`src/rtl/pid_drive_seq.sv`:
```
// pid_drive_seq: sample-strobe decimator, pedaling detection FSM and soft-start drive limiter for the PID loop
module pid_drive_seq #(
  parameter int FAST_SIM  = 0,
  parameter int DEC_W     = 15,
  parameter int TIMEOUT   = 8,
  parameter int SPIN_CNT  = 2,
  parameter int RAMP_STEP = 16
) (
  input  logic        clk,
  input  logic        rst,
  input  logic        cadence_vld,
  input  logic        brake,
  input  logic [11:0] pid_drv,
  output logic        smpl_strb,
  output logic        not_pedaling,
  output logic [11:0] drv_mag,
  output logic [1:0]  seq_state
);
  localparam int EW = FAST_SIM != 0 ? 6 : DEC_W;
  typedef enum logic [1:0] {IDLE = 2'd0, SPINUP = 2'd1, RAMP = 2'd2, RUN = 2'd3} state_t;
  state_t        state_q;
  logic [EW-1:0] dec_q;
  logic [7:0]    to_q;
  logic [3:0]    spin_q;
  logic [11:0]   lim_q;
  logic [11:0]   drv_q;
  logic [12:0]   lim_sum;
  logic [4:0]    spin_nx;
  logic          timed_out;
  assign smpl_strb    = &dec_q;
  assign timed_out    = to_q == 8'(TIMEOUT);
  assign lim_sum      = {1'b0, lim_q} + 13'(RAMP_STEP);
  assign spin_nx      = {1'b0, spin_q} + 5'd1;
  assign not_pedaling = state_q == IDLE || state_q == SPINUP;
  assign drv_mag      = drv_q;
  assign seq_state    = state_q;
  always_ff @(posedge clk) begin
    if (rst) begin
      dec_q   <= '0;
      to_q    <= '0;
      spin_q  <= '0;
      lim_q   <= '0;
      drv_q   <= '0;
      state_q <= IDLE;
    end else begin
      dec_q <= dec_q + EW'(1);
      to_q  <= cadence_vld ? 8'd0 : (smpl_strb && !timed_out) ? to_q + 8'd1 : to_q;
      drv_q <= state_q == RUN ? pid_drv : state_q == RAMP ? (pid_drv < lim_q ? pid_drv : lim_q) : 12'd0;
      if (brake || (state_q != IDLE && timed_out)) begin
        state_q <= IDLE;
        spin_q  <= '0;
        lim_q   <= '0;
      end else begin
        case (state_q)
          IDLE: if (cadence_vld) begin
            state_q <= SPINUP;
            spin_q  <= 4'd1;
          end
          SPINUP: if (cadence_vld) begin
            spin_q <= spin_nx[3:0];
            if (spin_nx >= 5'(SPIN_CNT)) begin
              state_q <= RAMP;
              lim_q   <= '0;
            end
          end
          RAMP: if (smpl_strb) begin
            if (lim_q == 12'hFFF) state_q <= RUN;
            lim_q <= lim_sum[12] ? 12'hFFF : lim_sum[11:0];
          end
          RUN: ;
        endcase
      end
    end
  end
endmodule

```
`config.mk`:
```
export PLATFORM = ihp-sg13g2
export DESIGN_NAME = pid_drive_seq
export DESIGN_NICKNAME = d
export VERILOG_FILES = /design/src/rtl/pid_drive_seq.sv
export SDC_FILE = /design/constraint.sdc
export NUM_CORES = 1
export LEC_CHECK = 0
export BUFFER_PORTS_ARGS = -buffer_cell sg13g2_buf_2
export CAP_MARGIN = 20
export CORE_MARGIN = 17
export CORE_UTILIZATION = 65
export CTS_BUF_LIST = sg13g2_buf_4 sg13g2_buf_8
export DETAILED_ROUTE_END_ITERATION = 12
export HOLD_SLACK_MARGIN = 0.06
export PLACE_DENSITY = 0.9
export SYNTH_ARGS = -nofsm -noshare
export SYNTH_HDL_FRONTEND = slang
export SYNTH_SLANG_ARGS = --single-unit
export TNS_END_PERCENT = 10
```
`constraint.sdc`:
```
create_clock -name clk -period 3.15 [get_ports clk]
set_input_delay 0 -clock clk [delete_from_list [all_inputs] [get_ports clk]]
set_output_delay 0 -clock clk [all_outputs]
set_load 0.1 [all_outputs]
```
`ihp-sg13g2_excerpts/config.mk`:
```
# From ihp-sg13g2/config.mk (excerpt)
# The design's config.mk overrides what is set with ?=.
export DONT_USE_CELLS += \
sg13g2_lgcp_1 \
sg13g2_sighold \
sg13g2_slgcp_1 \
sg13g2_dfrbp_2
export MIN_ROUTING_LAYER    ?= Metal2
export MAX_ROUTING_LAYER    ?= Metal5
```
`ihp-sg13g2_excerpts/tech.lef`:
```
# From ihp-sg13g2/lef/sg13g2_tech.lef (excerpt)
LAYER Metal1
  TYPE ROUTING ;
  DIRECTION HORIZONTAL ;
  PITCH 0.42 ;
  WIDTH 0.16 ;
END Metal1
LAYER Metal2
  TYPE ROUTING ;
  DIRECTION VERTICAL ;
  PITCH 0.48 ;
  WIDTH 0.20 ;
END Metal2
LAYER Metal3
  TYPE ROUTING ;
  DIRECTION HORIZONTAL ;
  PITCH 0.42 ;
  WIDTH 0.20 ;
END Metal3
LAYER Metal4
  TYPE ROUTING ;
  DIRECTION VERTICAL ;
  PITCH 0.48 ;
  WIDTH 0.20 ;
END Metal4
LAYER Metal5
  TYPE ROUTING ;
  DIRECTION HORIZONTAL ;
  PITCH 0.42 ;
  WIDTH 0.20 ;
END Metal5
# From ihp-sg13g2/lef/sg13g2_stdcell.lef (excerpt)
SITE CoreSite
  CLASS CORE ;
  SIZE 0.48 BY 3.78 ;
END CoreSite
```
`ihp-sg13g2_excerpts/setRC.tcl`:
```
# From ihp-sg13g2/setRC.tcl (excerpt)
# Resistance in kohm and capacitance in pF, per um of wire. Final timing uses extracted values instead.
set_layer_rc -layer Metal2 -resistance 2.53519E-03 -capacitance 1.69121E-04
set_layer_rc -layer Metal3 -resistance 1.54329E-03 -capacitance 1.82832E-04
set_layer_rc -layer Metal4 -resistance 6.31424E-04 -capacitance 1.66454E-04
set_layer_rc -layer Metal5 -resistance 6.84051E-04 -capacitance 8.57431E-05
set_wire_rc -signal -resistance 2.07259E-03 -capacitance 1.73072E-04
set_wire_rc -clock -resistance 2.48603E-03 -capacitance 1.44812E-04
```
`ihp-sg13g2_excerpts/cells.lib`:
```
/* An excerpt, not the whole library; the values are those that the flow read. Cells: for some kinds
   of gate, the type with the most instances after synthesis of the first run. Some cells of the
   worst setup path after synthesis of the first run are included. Delay tables are given for some
   arcs of that path, cut to the rows and columns near its slews and loads. Of an arc's conditions,
   only those that set its delay on the path are kept. Everything else is left out. */
/* ihp-sg13g2/lib/sg13g2_stdcell_typ_1p20V_25C.lib */
library (sg13g2_stdcell_typ_1p20V_25C) {
  delay_model : table_lookup;
  capacitive_load_unit (1,pf);
  leakage_power_unit : "1pW";
  time_unit : "1ns";
  voltage_unit : "1V";
  nom_temperature : 25;
  nom_voltage : 1.2;
  operating_conditions (sg13g2_stdcell_typ_1p20V_25C) {
    process : 1;
    temperature : 25;
    voltage : 1.2;
  }
  lu_table_template (TIMING_DELAY_7x7ds1) {
    variable_1 : input_net_transition;
    variable_2 : total_output_net_capacitance;
  }
  cell (sg13g2_and2_1) {
    area : 9.072;
    cell_leakage_power : 137.61;
    pin (X) {
      direction : "output";
      function : "(A*B)";
    }
    pin (A) {
      direction : "input";
      capacitance : 0.00254256;
    }
    pin (B) {
      direction : "input";
      capacitance : 0.00253612;
    }
  }
  cell (sg13g2_and4_1) {
    area : 14.5152;
    pin (X) {
      direction : "output";
      function : "(A*B*C*D)";
      timing () {
        related_pin : "B";
        timing_sense : positive_unate;
        timing_type : combinational;
        cell_rise (TIMING_DELAY_7x7ds1) {
          index_1 ("0.0186, 0.0966, 0.174");
          index_2 ("0.001, 0.0234");
          values ( \
            "0.127583, 0.210797", \
            "0.157046, 0.240545", \
            "0.18056, 0.26552" \
          );
        }
      }
    }
    pin (A) {
      direction : "input";
      capacitance : 0.00236977;
    }
    pin (B) {
      direction : "input";
      capacitance : 0.00249579;
    }
    pin (C) {
      direction : "input";
      capacitance : 0.00249119;
    }
    pin (D) {
      direction : "input";
      capacitance : 0.00249915;
    }
  }
  cell (sg13g2_dfrbpq_1) {
    area : 48.9888;
    cell_leakage_power : 510.516;
    pin (Q) {
      direction : "output";
      function : "IQ";
      timing () {
        related_pin : "CLK";
        timing_sense : non_unate;
        timing_type : rising_edge;
        cell_rise (TIMING_DELAY_7x7ds1) {
          index_1 ("0.0186, 0.0966, 0.174");
          index_2 ("0.001, 0.0234");
          values ( \
            "0.156312, 0.221556", \
            "0.193883, 0.259702", \
            "0.219552, 0.28525" \
          );
        }
      }
    }
    pin (CLK) {
      direction : "input";
      capacitance : 0.00276968;
    }
    pin (D) {
      direction : "input";
      capacitance : 0.00141962;
    }
    pin (RESET_B) {
      direction : "input";
      capacitance : 0.00508666;
    }
    ff (IQ,IQN) {
      clear : "RESET_B'";
      clocked_on : "CLK";
      next_state : "D";
    }
  }
  cell (sg13g2_nand2_1) {
    area : 7.2576;
    cell_leakage_power : 81.2456;
    pin (Y) {
      direction : "output";
      function : "!(A*B)";
    }
    pin (A) {
      direction : "input";
      capacitance : 0.00288593;
    }
    pin (B) {
      direction : "input";
      capacitance : 0.00297812;
    }
  }
  cell (sg13g2_nand4_1) {
    area : 10.8864;
    pin (Y) {
      direction : "output";
      function : "!(A*B*C*D)";
      timing () {
        related_pin : "D";
        timing_sense : negative_unate;
        timing_type : combinational;
        cell_fall (TIMING_DELAY_7x7ds1) {
          index_1 ("0.3294, 0.6408, 1.263");
          index_2 ("0.001, 0.0234, 0.039");
          values ( \
            "0.15249, 0.354015, 0.480567", \
            "0.187634, 0.422377, 0.557601", \
            "0.228723, 0.531543, 0.685669" \
          );
        }
      }
    }
    pin (A) {
      direction : "input";
      capacitance : 0.00287103;
    }
    pin (B) {
      direction : "input";
      capacitance : 0.00301034;
    }
    pin (C) {
      direction : "input";
      capacitance : 0.00302907;
    }
    pin (D) {
      direction : "input";
      capacitance : 0.00299934;
    }
  }
  cell (sg13g2_nor2_1) {
    area : 7.2576;
    cell_leakage_power : 82.9235;
    pin (Y) {
      direction : "output";
      function : "!(A+B)";
    }
    pin (A) {
      direction : "input";
      capacitance : 0.00304068;
    }
    pin (B) {
      direction : "input";
      capacitance : 0.00291906;
    }
  }
  cell (sg13g2_nor4_2) {
    area : 21.7728;
    pin (Y) {
      direction : "output";
      function : "!(A+B+C+D)";
      timing () {
        related_pin : "B";
        timing_sense : negative_unate;
        timing_type : combinational;
        cell_rise (TIMING_DELAY_7x7ds1) {
          index_1 ("0.0966, 0.174");
          index_2 ("0.078, 0.1296, 0.216");
          values ( \
            "0.592791, 0.898184, 1.40872", \
            "0.614416, 0.91995, 1.43094" \
          );
        }
      }
    }
    pin (A) {
      direction : "input";
      capacitance : 0.00575888;
    }
    pin (B) {
      direction : "input";
      capacitance : 0.00571716;
    }
    pin (C) {
      direction : "input";
      capacitance : 0.00567206;
    }
    pin (D) {
      direction : "input";
      capacitance : 0.00553397;
    }
  }
  cell (sg13g2_xor2_1) {
    area : 14.5152;
    pin (X) {
      direction : "output";
      function : "(A^B)";
      timing () {
        related_pin : "B";
        timing_sense : positive_unate;
        timing_type : combinational;
        when : "!A";
        cell_fall (TIMING_DELAY_7x7ds1) {
          index_1 ("0.174, 0.3294");
          index_2 ("0.001, 0.0234");
          values ( \
            "0.133433, 0.197358", \
            "0.163567, 0.230612" \
          );
        }
      }
    }
    pin (A) {
      direction : "input";
      capacitance : 0.00574527;
    }
    pin (B) {
      direction : "input";
      capacitance : 0.00513561;
    }
  }
}
```
* Word-level counts from Yosys, hierarchy flattened
Index checks and enable logic that the tools add are counted. Widths: inputs -> output; s select.
Operators by class: add/subtract/negate cells 4, magnitude comparators 2, equality and inequality tests 10, mux-type cells 17, reductions and logical operators 16
Operators by type and width (number):
- $mux 12 | 7
- $pmux 12 s2 | 1
- $add 15x1->15 const B | 1
- $reduce_and 15->1 | 1
- $add 12x5->13 const B | 1
- $eq 12x12->1 const B | 1
- $lt 12x12->1 | 1
- $mux 2 | 5
- $add 8x1->8 const B | 1
- $eq 8x4->1 const B | 1
- $mux 4 | 2
- $pmux 4 s2 | 1
- $ne 2x2->1 const B | 3
- $pmux 2 s3 | 1
- $reduce_and 6->1 | 1
- $reduce_bool 2->1 | 3
- $add 4x1->5 const B | 1
- $ge 5x2->1 const B | 1
- $eq 2x2->1 const B | 2
- $ne 2x1->1 const B | 2
- $reduce_and 4->1 | 1
- $reduce_or 2->1 | 2
- $reduce_and 3->1 | 1
- $reduce_bool 3->1 | 1
- 5 further kinds | 7
Word-level totals: register bits 53, input port bits 16, output and inout bits 16

* Logic depth before layout (Yosys ltp)
Gate-level depths: netlist of the first run.
depth in word-level cells 5, depth in mapped cells 8, depth with buffers taken out 6

* Worst setup path before layout of the first run
OpenSTA, ideal clock, no wires.
path kind flip-flop to flip-flop, from reg dec_q[1], to reg to_q[3], required time 3.028 ns, buffers on the path 1, stages on the path, launching flop included 8, setup slack 1.179 ns, arrival time 1.849 ns, period minus slack after synthesis 1.971 ns, path through dfrbpq_1 > and4_1 > buf_8 > nand3_1 > nor4_2 > nand4_1 > xor2_1 > nor2_1
Between the ends: cells in the longest elaborated chain, start to end 2
RTL lines:
- start: declaration | RTL line 22 | logic [EW-1:0] dec_q;
- start signal: assignment | RTL line 46 | dec_q <= dec_q + EW'(1);
- $reduce_and 15->1 | RTL line 30 | assign smpl_strb = &dec_q;
- via smpl_strb | RTL line 14 | output logic smpl_strb,
- $logic_and 1x1->1 | RTL line 47 | to_q <= cadence_vld ? 8'd0 : (smpl_strb && !timed_out) ? to_q + 8'd1 : to_q;
- end signal: assignment | RTL line 47
- end: declaration | RTL line 23 | logic [7:0] to_q;
The timed path passes the listed nets, and every way through them passes these cells. A chain may end at the register's enable or synchronous reset.

* Worst setup path in the final report of the first run
from reg lim_q[4], to reg state_q[0] (netlist: seq_state[0])
Between the ends: cells in the longest elaborated chain, start to end 3
RTL lines:
- start: declaration | RTL line 25 | logic [11:0] lim_q;
- start signal: assignment | RTL line 68 | lim_q <= lim_sum[12] ? 12'hFFF : lim_sum[11:0];
- $eq 12x12->1 | RTL line 67 | if (lim_q == 12'hFFF) state_q <= RUN;
- $ne 2x1->1 (no source line)
- $reduce_and 6->1 (no source line)
- end signal: assignment | RTL line 56 | state_q <= SPINUP;
- end signal: assignment | RTL line 62 | state_q <= RAMP;
- end signal: assignment | RTL line 67
- end: declaration | RTL line 21 | state_t state_q;
No other way between the ends.

* Cells and area after synthesis of the first run, for the excerpt's cell types
Instances and area:
- dfrbpq_1 | number 50, total area 2449.4 um^2
- nor2_1 | number 43, total area 312.1 um^2
- nand2_1 | number 21, total area 152.4 um^2
- nand4_1 | number 17, total area 185.1 um^2
- and2_1 | number 16, total area 145.2 um^2
- xor2_1 | number 11, total area 159.7 um^2
- and4_1 | number 4, total area 58.1 um^2
- nor4_2 | number 2, total area 43.5 um^2
- other types (22) | number 145, total area 1536.6 um^2
- all cells | number 309, total area 5042.1 um^2

* Cell delays on the worst setup path before layout of the first run
OpenSTA, ideal clock, no wires.
Launch: path kind flip-flop to flip-flop, launch clock arrival 0.0000 ns
Arcs:
- dfrbpq_1 | timing arc CLK -> Q, edges rise -> rise, slew at the input 0.0000 ns, output load 0.0170 pF, cell delay 0.1937 ns, output arrival 0.1937 ns
- and4_1 | timing arc B -> X, edges rise -> rise, slew at the input 0.0784 ns, output load 0.0087 pF, cell delay 0.1789 ns, output arrival 0.3726 ns
- buf_8 | timing arc A -> X, edges rise -> rise, slew at the input 0.0611 ns, output load 0.0207 pF, cell delay 0.0842 ns, output arrival 0.4569 ns
- nand3_1 | timing arc C -> Y, edges rise -> fall, slew at the input 0.0258 ns, output load 0.0108 pF, cell delay 0.1189 ns, output arrival 0.5758 ns
- nor4_2 | timing arc B -> Y, edges fall -> rise, slew at the input 0.1196 ns, output load 0.1155 pF, cell delay 0.8214 ns, output arrival 1.3972 ns
- nand4_1 | timing arc D -> Y, edges rise -> fall, slew at the input 0.9990 ns, output load 0.0050 pF, cell delay 0.2609 ns, output arrival 1.6580 ns
- xor2_1 | timing arc B -> X, edges fall -> fall, slew at the input 0.1762 ns, output load 0.0028 pF, cell delay 0.1391 ns, output arrival 1.7972 ns
- nor2_1 | timing arc B -> Y, edges fall -> rise, slew at the input 0.0654 ns, output load 0.0014 pF, cell delay 0.0517 ns, output arrival 1.8489 ns
End of the path: arrival time 1.8489 ns, required time 3.0277 ns, setup slack 1.1788 ns

==> results of run 1 <==
-- Yosys cell counts (all sizes together) (4+ instances only) --
cell type,instances
buf,11
or2,5
nor4,7
nor3,14
nand2b,12
nor2,43
and2,16
nand3,13
a22oi,4
and4,4
a21oi,14
xor2,11
o21ai,12
a221oi,4
nand2,21
nand4,17
inv,11
xnor2,7
a21o,8
dfrbpq,50
nand3b,5
nor2b,5
mux2,13
-- repair_timing --
item / 4_1_cts / 5_1_grt
setup buffers: 0 / 0
gates resized for setup: 0 / 0
endpoints found under the hold margin: 11 / 0
hold buffers: 11 / 0
-- routing by layer --
layer,share of wire,GRT usage,vias up
Metal1,-,-,1271
Metal2,0.57,0.2509,1075
Metal3,0.37,0.1151,88
Metal4,0.048,0.003520,4
Metal5,0.0051,0,-
-- sequential cells by signal, indices dropped and copies added (netlist names) --
signal     cells
seq_state      2
spin_q         4
to_q           8
drv_mag       12
dec_q         15
lim_q          9
-- logic make-up after synthesis --
kind of cell,after synthesis
other,1
muxes,13
DFF,50
AOI/OAI and AO/OA,42
and+or+nand+nor,163
buffers and inverters,22
xor gates and xnor gates,18
-- worst min-delay path, delay by kind of cell --
family | cells | cell delay, ns
compound gates | 1 | 0.04
buf+inv | 1 | 0.05
simple gates | 3 | 0.17
-- power breakdown --
part,switching [mW],total (mW),internal (mW)
logic,0.0343,0.0593,0.0249
registers,0.00389,0.864,0.860
clock network,0.141,0.252,0.111
total,0.179,1.18,0.996
-- placed cells by master (no fill, tap or decap), types with 5 or more instances in the layout --
cell type	instances
a21o_1	8
a21oi_1	14
and2_1	16
buf_1	11
buf_2	31
buf_4	9
dfrbpq_1	50
dlygate4sd3_1	11
inv_1	17
mux2_1	13
nand2_1	21
nand2b_1	11
nand3_1	13
nand3b_1	5
nand4_1	17
nor2_1	43
nor2b_1	5
nor3_1	12
nor4_1	5
o21ai_1	12
or2_1	5
tiehi	50
xnor2_1	7
xor2_1	11
-- cell type report --
cell class / count / share of cell area
flip-flops and latches: 50 / 0.4080
multi-input cells: 236 / 0.4044
repair buffers: 53 / 0.09006
tie cells: 50 / 0.06044
clock buffers: 9 / 0.02176
inverters: 11 / 0.009973
clock inverters: 6 / 0.005440
-- final timing paths --
kind	start	to	slack (ns)	cells past startpoint
setup / recovery	lim_q[4]$_SDFFE_PP0P_	seq_state[0]$_SDFFE_PP0P_	1.54	7
setup reg to reg	lim_q[4]$_SDFFE_PP0P_	seq_state[0]$_SDFFE_PP0P_	1.54	7
hold / removal	brake	lim_q[9]$_SDFFE_PP0P_	0.07	5
hold reg to reg	dec_q[14]$_SDFF_PP0_	dec_q[14]$_SDFF_PP0_	0.33	2
==> summary.md, run 1 <==
| Metric | Value |
|---|---|
| Status | `complete, no violations` |
| Multi-input gate area | `2428 um2` |
| CTS root buf | `buf_4` |
| Nets | `427` |
| Clock tree from TritonCTS | `done` |
| Crit-path max FO | `8` |
| Largest net degree at the start of global routing | `9` |
| Largest family of logic cells by synthesized area | `simple AND/OR/NAND/NOR gates` |
| Core Area | `7265 um2` |
| Synth Register Bits | `50` |
| Die Area | `14900 um2` |
| Xor/xnor share of the synthesized area | `0.05182` |
| Routed vias/inst | `5.875` |
| DR iter-0 viols | `156` |
| Post-synthesis mux area share | `0.04678` |
| Congestion Overflow GR | `0` |
| Count of input and output buffers | `31` |
| Max-fanout violation count | `0` |
| Fin. Hold Viols | `0` |
| Clk pin slew, worst setup/hold paths | `0.05 ns` |
| H-tree depth | `3` |
| Worst EP arrival | `1.70 ns` |
| Slew @ Worst Pin | `0.3858 ns` |
| Max-cap violations | `0` |
| Initial Util | `0.6941` |
| Slew Limit Fails | `0` |
| Placed cell count | `389` |
| Final std cells w/o fill | `415` |
| Num CTS Buffers | `9` |
| Power, Total | `1.176 mW` |
| Post-layout minimum cycle time | `1.610 ns` |
| Hold WS | `0.06962 ns` |
| Final core utilization | `0.8264` |
| Leading area contributor after synthesis | `dfrbpq_1` |
| CP Class | `reg2reg` |
| Slowest library cell on the worst path | `nand4_1` |
| Min-Delay Path Class | `in2reg` |
| Total number of vias | `2438` |
| Crit. End Element | `flip-flop` |
| Top Ports | `32` |
| Peak supply drop | `2.351 mV` |
| Wire length on Metal4 | `433 um` |
| Final worst slack | `1.540 ns` |
| Initial antenna violation count | `0` |
| CP cell instances | `buf_1, nand4_1, nor2_1, nand4_1, o21ai_1, a21oi_1, nor2_1` |
| Die Y | `122.1 um` |
| DR pass1 iterations | `4` |
| Clock buffer depth | `2` |
| Tap Cells | `0` |
| Drt total wl | `9.077 mm` |
| Rows | `22` |
| Post-place setup slack | `1.601 ns` |
| Fill cell count | `282` |
| Post-DP HPWL | `6.479 mm` |
| Die width | `122.1 um` |
| Endpoints failing setup | `0` |
| Worst EP required | `3.24 ns` |
| Syn Area/Cell | `16.32 um2` |
| Syn Inst Count | `309` |
| RSZ-0062 raised after global routing | `no` |
| Register area share after synthesis | `0.4858` |
| Share of cells above drive strength 1 | `0.1084` |
| Synth top area cells | `dfrbpq_1 (49%), nor2_1 (6.2%), mux2_1 (4.7%)` |
| Vias in the first global route | `2384` |
| Area share of the largest cell type after synthesis | `0.4858` |
| Slew headroom | `0.8461` |
| Crit path buf inv count | `1` |
| Number of antenna repair diodes | `0` |
| Post-Route Skew | `0.005264 ns` |
| F_max | `0.6212 GHz` |
| Top FF cell, synth | `dfrbpq_1` |
| First-pass GRT wire length | `14.57 mm` |
| CP peak stage delay | `0.37 ns` |
| Tot GR Track Use | `0.08818` |
| TNS Setup | `0 ns` |
| Post-route cell area | `6004 um2` |
| Clock sink count | `50` |
| Simple-gate portion of the synthesized area | `0.2958` |
| Wl on Metal2 | `5.203 mm` |
| Synth warn | `1` |
| Drc violations | `0` |
| Compound-Gate Fraction of Synth Area | `0.08705` |
| Metal3 wire len | `3.394 mm` |
| Final period util | `0.5111` |
| Final GP Congestion | `0.4449` |
| Top delay family on crit path | `simple AND/OR/NAND/NOR gates` |
| P_leak | `111.8 nW` |
| Routed length per placed instance | `21.87 um` |
| Post-placement cell area | `5661 um2` |
| Skew-Pair Late Insertion Delay | `0.22 ns` |
| Count of different cell masters after synthesis | `30` |
| Layout area overhead | `19.07%` |
| Pwr Density | `195.8 nW/um2` |
| Reg area | `2449 um2` |
| Cell Area, Synth | `5042 um2` |
| Worst setup SP type | `flip-flop` |
| Post-route ant nets | `0` |
(Power assumes the default switching activity.)
==> run 2, diff against run 1 <==
Settings changed: CORE_UTILIZATION 65 to 54, PLACE_DENSITY 0.9 to 0.8.
Clock period 3.15 ns to 1.31 ns, I/O delays scaled along.
==> run 2 against run 1 <==
  * Clock power rose by 150%
  * Sequential power rose by 140%
  * Wire length barely moved
  * Power rose by 140%
  * First-iteration DRC count fell by 3.8%
  * Clock skew fell by 0.0023 ns
  * Via count rose by 5.4%
  * Register-to-register slack got worse by 1.5 ns
  * Global-route usage fell by 1.5 points
  * Hold slack improved by 0.0060 ns
  * Critical path type is now in2reg
  * Critical endpoint is now drv_mag[6]$_SDFF_PP0_
==> summary.md, run 2 (same netlist as run 1, synthesis figures left out) <==
| Metric | Value |
|---|---|
| Endpoints failing setup | `0` |
| Vias in the first global route | `2471` |
| WP depth | `9` |
| Post-DP HPWL | `6.761 mm` |
| Routed length per placed instance | `20.18 um` |
| Nets | `461` |
| CTS root buf | `buf_4` |
| Crit. End Element | `flip-flop` |
| Share of cells above drive strength 1 | `0.1578` |
| Power, Total | `2.851 mW` |
| Total number of vias | `2569` |
| Crit path buf inv count | `3` |
| Num CTS Buffers | `9` |
| Drc violations | `0` |
| Max-fanout violation count | `0` |
| Clk pin slew, worst setup/hold paths | `0.05 ns` |
| Final GP Congestion | `0.5301` |
| Wl on Metal2 | `5.060 mm` |
| Rows | `25` |
| Post-route cell area | `6361 um2` |
| Post-route ant nets | `0` |
| Status | `complete, no violations` |
| H-tree depth | `3` |
| Worst EP arrival | `1.41 ns` |
| DR pass1 iterations | `4` |
| Worst hold stages | `4` |
| Min-Delay Path Class | `in2reg` |
| Slew @ Worst Pin | `0.2612 ns` |
| Slew Limit Fails | `0` |
| Reg2Reg Setup Slack | `0.02 ns` |
| Layout area overhead | `26.16%` |
| Clock tree from TritonCTS | `done` |
| Post-place setup slack | `-0.02369 ns` |
| CP Class | `in2reg` |
| Reg2reg path depth | `7` |
| Post-placement cell area | `5819 um2` |
| Post-layout minimum cycle time | `1.293 ns` |
| Top Ports | `32` |
| Routed vias/inst | `5.709` |
| Critical path's most frequent cell | `nand4_1` |
| P_leak | `197.6 nW` |
| Slowest library cell on the worst path | `dlygate4sd3_1` |
| Drt total wl | `9.083 mm` |
| Initial antenna violation count | `0` |
| Worst EP required | `1.43 ns` |
| Tot GR Track Use | `0.07290` |
| CP peak stage delay | `0.35 ns` |
| Die Area | `17060 um2` |
| Final worst slack | `0.01696 ns` |
| Top delay family on crit path | `buffers and inverters` |
| CP cell instances | `dlygate4sd3_1, buf_2, nand4_1, nand4_1, nand4_1, a221oi_1, or2_1, buf_2, mux2_1` |
| Tap Cells | `0` |
| Count of input and output buffers | `31` |
| Clock sink count | `50` |
| Fin. Hold Viols | `0` |
| Slew headroom | `0.8958` |
| Largest reg by FF count | `dec_q` |
| Core Area | `9072 um2` |
| Pwr Density | `448.2 nW/um2` |
| Commonest non-fill, non-tap cell in the layout | `tiehi` |
| Skew-Pair Late Insertion Delay | `0.23 ns` |
| Congestion Overflow GR | `0` |
| Die width | `130.6 um` |
| Die Y | `130.6 um` |
| Worst setup SP type | `input port` |
| Max-cap violations | `0` |
| Peak supply drop | `4.399 mV` |
| DR iter-0 viols | `150` |
| Largest net degree at the start of global routing | `9` |
| Wire length on Metal4 | `416 um` |
| First-pass GRT wire length | `14.39 mm` |
| Number of antenna repair diodes | `0` |
| Crit-path max FO | `3` |
| TNS Setup | `0 ns` |
| Clock buffer depth | `2` |
| Metal3 wire len | `3.577 mm` |
| RSZ-0062 raised after global routing | `yes` |
| Post-Route Skew | `0.002957 ns` |
| Max FFs per register | `15` |
| F_max | `0.7734 GHz` |
| Initial Util | `0.5558` |
| Final period util | `0.9871` |
| Most frequent cells in the layout | `tiehi (50), nor2_1 (43), buf_2 (37)` |
-- run 2: tightest hold or removal path, stage by stage --
cell    delay (ns)
buf_2         0.06
inv_1         0.06
nor3_1        0.05
mux2_1        0.11
-- run 2: layout make-up --
cell class / count / area, um2
clock buffers: 9 / 130.6
fillers: 444 / 2711
clock inverters: 7 / 38.10
repair buffers: 87 / 856.4
flip-flops and latches: 50 / 2477
tie cells: 50 / 362.9
inverters: 11 / 59.88
multi-input cells: 236 / 2437
-- run 2: worst paths after layout --
path / startpoint / to
worst max-delay path: pid_drv[2] / drv_mag[6]$_SDFF_PP0_
worst min-delay path: pid_drv[4] / drv_mag[4]$_SDFF_PP0_
worst max register to register: dec_q[2]$_SDFF_PP0_ / to_q[3]$_SDFFE_PP0P_
worst min register to register: spin_q[3]$_SDFFE_PP0P_ / spin_q[3]$_SDFFE_PP0P_
-- run 2: routing by layer --
metal	vias up	part of all wire	global-route usage
Metal4	4	0.046	0
Metal2	1139	0.56	0.2021
Metal1	1344	-	-
Metal5	-	0.0031	0
Metal3	82	0.39	0.1029
-- run 2: through the flow --
step / hold WS (ns) / utilization / cells
floorplan: 0.1179 / - / 358
global placement: 0.2036 / 0.6414 / 408
detailed placement: 0.2195 / 0.6414 / 408
CTS: 0.06153 / 0.6858 / 439
global route: 0.06272 / 0.7012 / 450
finish: 0.07562 / 0.7012 / 450
-- run 2: what timing repair did --
action	4_1_cts	5_1_grt
hold buffers	13	0
pin swaps	1	15
setup buffers	2	11
endpoints found under the hold margin	12	0
resized for setup	1	18
endpoints found under the setup margin	4	29
-- run 2: power breakdown --
group / switching (mW) / internal (mW)
Combinational: 0.0838 / 0.0673
Clock: 0.349 / 0.270
Sequential: 0.00869 / 2.07
Total: 0.442 / 2.41
==> run 3, diff against run 2 <==
Clock period 1.31 ns to 1.18 ns, I/O delays scaled along.
==> run 3 against run 2 <==
  * The run now ends with negative setup slack unresolved
  * Wire length up 8.8%
  * Flip-flop and latch count unchanged
  * Combinational power up 26%
  * Global-route usage up 0.68 points
  * Via count up 5.7%
  * First-iteration DRC count up 30%
  * Clock-buffer cell count unchanged
  * Hold slack better by 0.014 ns
  * Clock power up 8.9%
==> summary.md, run 3 (same netlist as run 1, synthesis figures left out) <==
| Metric | Value |
|---|---|
| Status | `complete, but fails checks` |
| Failing checks | `negative setup slack` |
| Min-Delay Startpoint | `brake` |
| Share of cells above drive strength 1 | `0.1775` |
| H-tree depth | `3` |
| DR pass1 iterations | `4` |
| Min-Delay Path Class | `in2reg` |
| WHS Endpoint | `lim_q[9]$_SDFFE_PP0P_` |
| CTS root buf | `buf_4` |
| Reg2Reg Setup Slack | `-0.05 ns` |
| Slew @ Worst Pin | `0.2403 ns` |
| Net Sw Frac | `0.1525` |
| F_max | `0.8147 GHz` |
| Post-route ant nets | `0` |
| CP cell instances | `nand2b_1, a221oi_1, a21o_1, a22oi_1, or2_2, buf_8, mux2_1` |
| TNS Setup | `-0.3992 ns` |
| Post-route cell area | `6726 um2` |
| Routed vias/inst | `5.668` |
| P_int | `2.688 mW` |
| Max-fanout violation count | `0` |
| Congestion Overflow GR | `0` |
| CP Class | `reg2reg` |
| First-pass GRT wire length | `15.82 mm` |
| Top Ports | `32` |
| Endpoints failing setup | `22` |
| Initial antenna violation count | `0` |
| Vias in the first global route | `2660` |
| Largest reg by FF count | `dec_q` |
| P_leak | `184.6 nW` |
| Most frequent cells in the layout | `buf_1 (57), tiehi (50), nor2_1 (39), dfrbpq_1 (39), buf_2 (37)` |
| Routed length per placed instance | `20.64 um` |
| Reg2reg path depth | `7` |
| Pwr Density | `471.7 nW/um2` |
| Peak supply drop | `7.298 mV` |
| Final GP Congestion | `0.5356` |
| Slew headroom | `0.9042` |
| Post-Route Skew | `0.009391 ns` |
| Clock tree from TritonCTS | `done` |
| Hold WS | `0.08933 ns` |
| Max-cap violations | `0` |
| Worst setup SP type | `flip-flop` |
| Part of the power in combinational logic | `0.060` |
| Crit-path max FO | `7` |
| Initial Util | `0.5558` |
| Reg area | `2469 um2` |
| Number of antenna repair diodes | `0` |
| Top delay family on crit path | `compound AO/OA/AOI/OAI gates` |
| Final period util | `1.040` |
| P_sw | `0.4838 mW` |
| Worst EP arrival | `1.34 ns` |
| Commonest non-fill, non-tap cell in the layout | `buf_1` |
| Layout area overhead | `33.39%` |
| Final std cells w/o fill | `479` |
| Final worst slack | `-0.04752 ns` |
| Fill cell count | `410` |
| Tap Cells | `0` |
| Count of input and output buffers | `31` |
| Num CTS Buffers | `9` |
| CP peak stage delay | `0.21 ns` |
| Crit path buf inv count | `1` |
| Drc violations | `0` |
| Die Area | `17060 um2` |
| Placed cell count | `438` |
| Nets | `490` |
| Final core utilization | `0.7414` |
| Worst hold stages | `5` |
| Critical Path Start | `lim_q[6]$_SDFFE_PP0P_` |
| Clk pin slew, worst setup/hold paths | `0.06 ns` |
| Post-DP HPWL | `7.087 mm` |
| WP depth | `7` |
| Max FFs per register | `15` |
| Slew Limit Fails | `0` |
| DR iter-0 viols | `195` |
| Crit. End Element | `flip-flop` |
| R2r endpoint | `drv_mag[4]$_SDFF_PP0_` |
| Power share of the clock group | `0.212` |
| Clock sink count | `50` |
| Rows | `25` |
| Post-layout minimum cycle time | `1.228 ns` |
| Tot GR Track Use | `0.07970` |
| Core Area | `9072 um2` |
| Total number of vias | `2715` |
| Fin. Hold Viols | `0` |
| Clock buffer depth | `2` |
| Worst EP required | `1.29 ns` |
| Flop pwr share | `0.727` |
| Skew-Pair Late Insertion Delay | `0.23 ns` |
| Die width | `130.6 um` |
| Reg-to-reg startpoint | `lim_q[6]$_SDFFE_PP0P_` |
| Die Y | `130.6 um` |
| Multi-input gate area | `2489 um2` |
| Slowest library cell on the worst path | `dfrbpq_2` |
| Post-placement cell area | `6131 um2` |
| RSZ-0062 raised after global routing | `yes` |
| Drt total wl | `9.886 mm` |
| Largest net degree at the start of global routing | `9` |
==> run 3: changes by cell type in the layout (fill, tap and decap cells not counted), moves of 2 or more <==
cell      delta
buf_1       +23
buf_8        +4
dfrbpq_1     +4
dfrbpq_2     -4
nor2_1       -4
nor2_2       +4
a21oi_1      -2
a21oi_2      +2
buf_4        +2
nand2_1      -2
nand2_2      +2
==> run 3: what timing repair did <==
action                     4_1_cts  5_1_grt
pin swaps                       23       17
hold buffers                    12        0
setup buffers                    4        9
setup endpoints to repair       32       38
hold endpoints to repair        12        0
resized for setup               10       20
==> run 3: how the worst max path moves through the flow <==
| stage | end | slack [ns] |
|---|---|---|
| floorplan | to_q[3]$_SDFFE_PP0P_ | -0.76 |
| global placement | lim_q[6]$_SDFFE_PP0P_ | -0.05 |
| detailed placement | dec_q[13]$_SDFF_PP0_ | -0.12 |
| CTS | drv_mag[6]$_SDFF_PP0_ | -0.05 |
| global route | dec_q[13]$_SDFF_PP0_ | -0.14 |
| finish | drv_mag[4]$_SDFF_PP0_ | -0.05 |
==> run 3: worst reg2reg max path, stage by stage (launching register included) <==
cell	delay, ns
dfrbpq_2	0.21
nand2b_1	0.06
a221oi_1	0.19
a21o_1	0.16
a22oi_1	0.07
or2_2	0.17
buf_8	0.10
mux2_1	0.14
==> run 3: area by class of cell <==
class	instances	share of cell area
sequential	50	0.3671
timing repair buffer	116	0.1748
multi-input combinational	236	0.3701
tie	50	0.05395
clock buffer	9	0.01942
clock inverter	7	0.005665
inverter	11	0.008902
==> run 3: power groups by stage <==
stage,Combinational (mW),Sequential [mW],Clock [mW]
floorplan,0.0801,2.35,0
global placement,0.147,2.34,0
detailed placement,0.151,2.34,0
CTS,0.176,2.30,0.700
global route,0.212,2.30,0.759
finish,0.191,2.31,0.674
==> run 3: stage by stage <==
step	setup WS, ns	power (mW)
finish	-0.04752	3.172
global route	-0.1352	3.274
CTS	-0.05485	3.179
detailed placement	-0.1218	2.488
global placement	-0.04775	2.484
floorplan	-0.7558	2.428
==> run 3: routing by layer <==
metal,global-route usage,vias to the layer above,wire (um)
Metal2,0.2226,1190,5409
Metal1,-,1407,-
Metal3,0.1113,115,3792
Metal4,0,3,660
Metal5,0,-,24
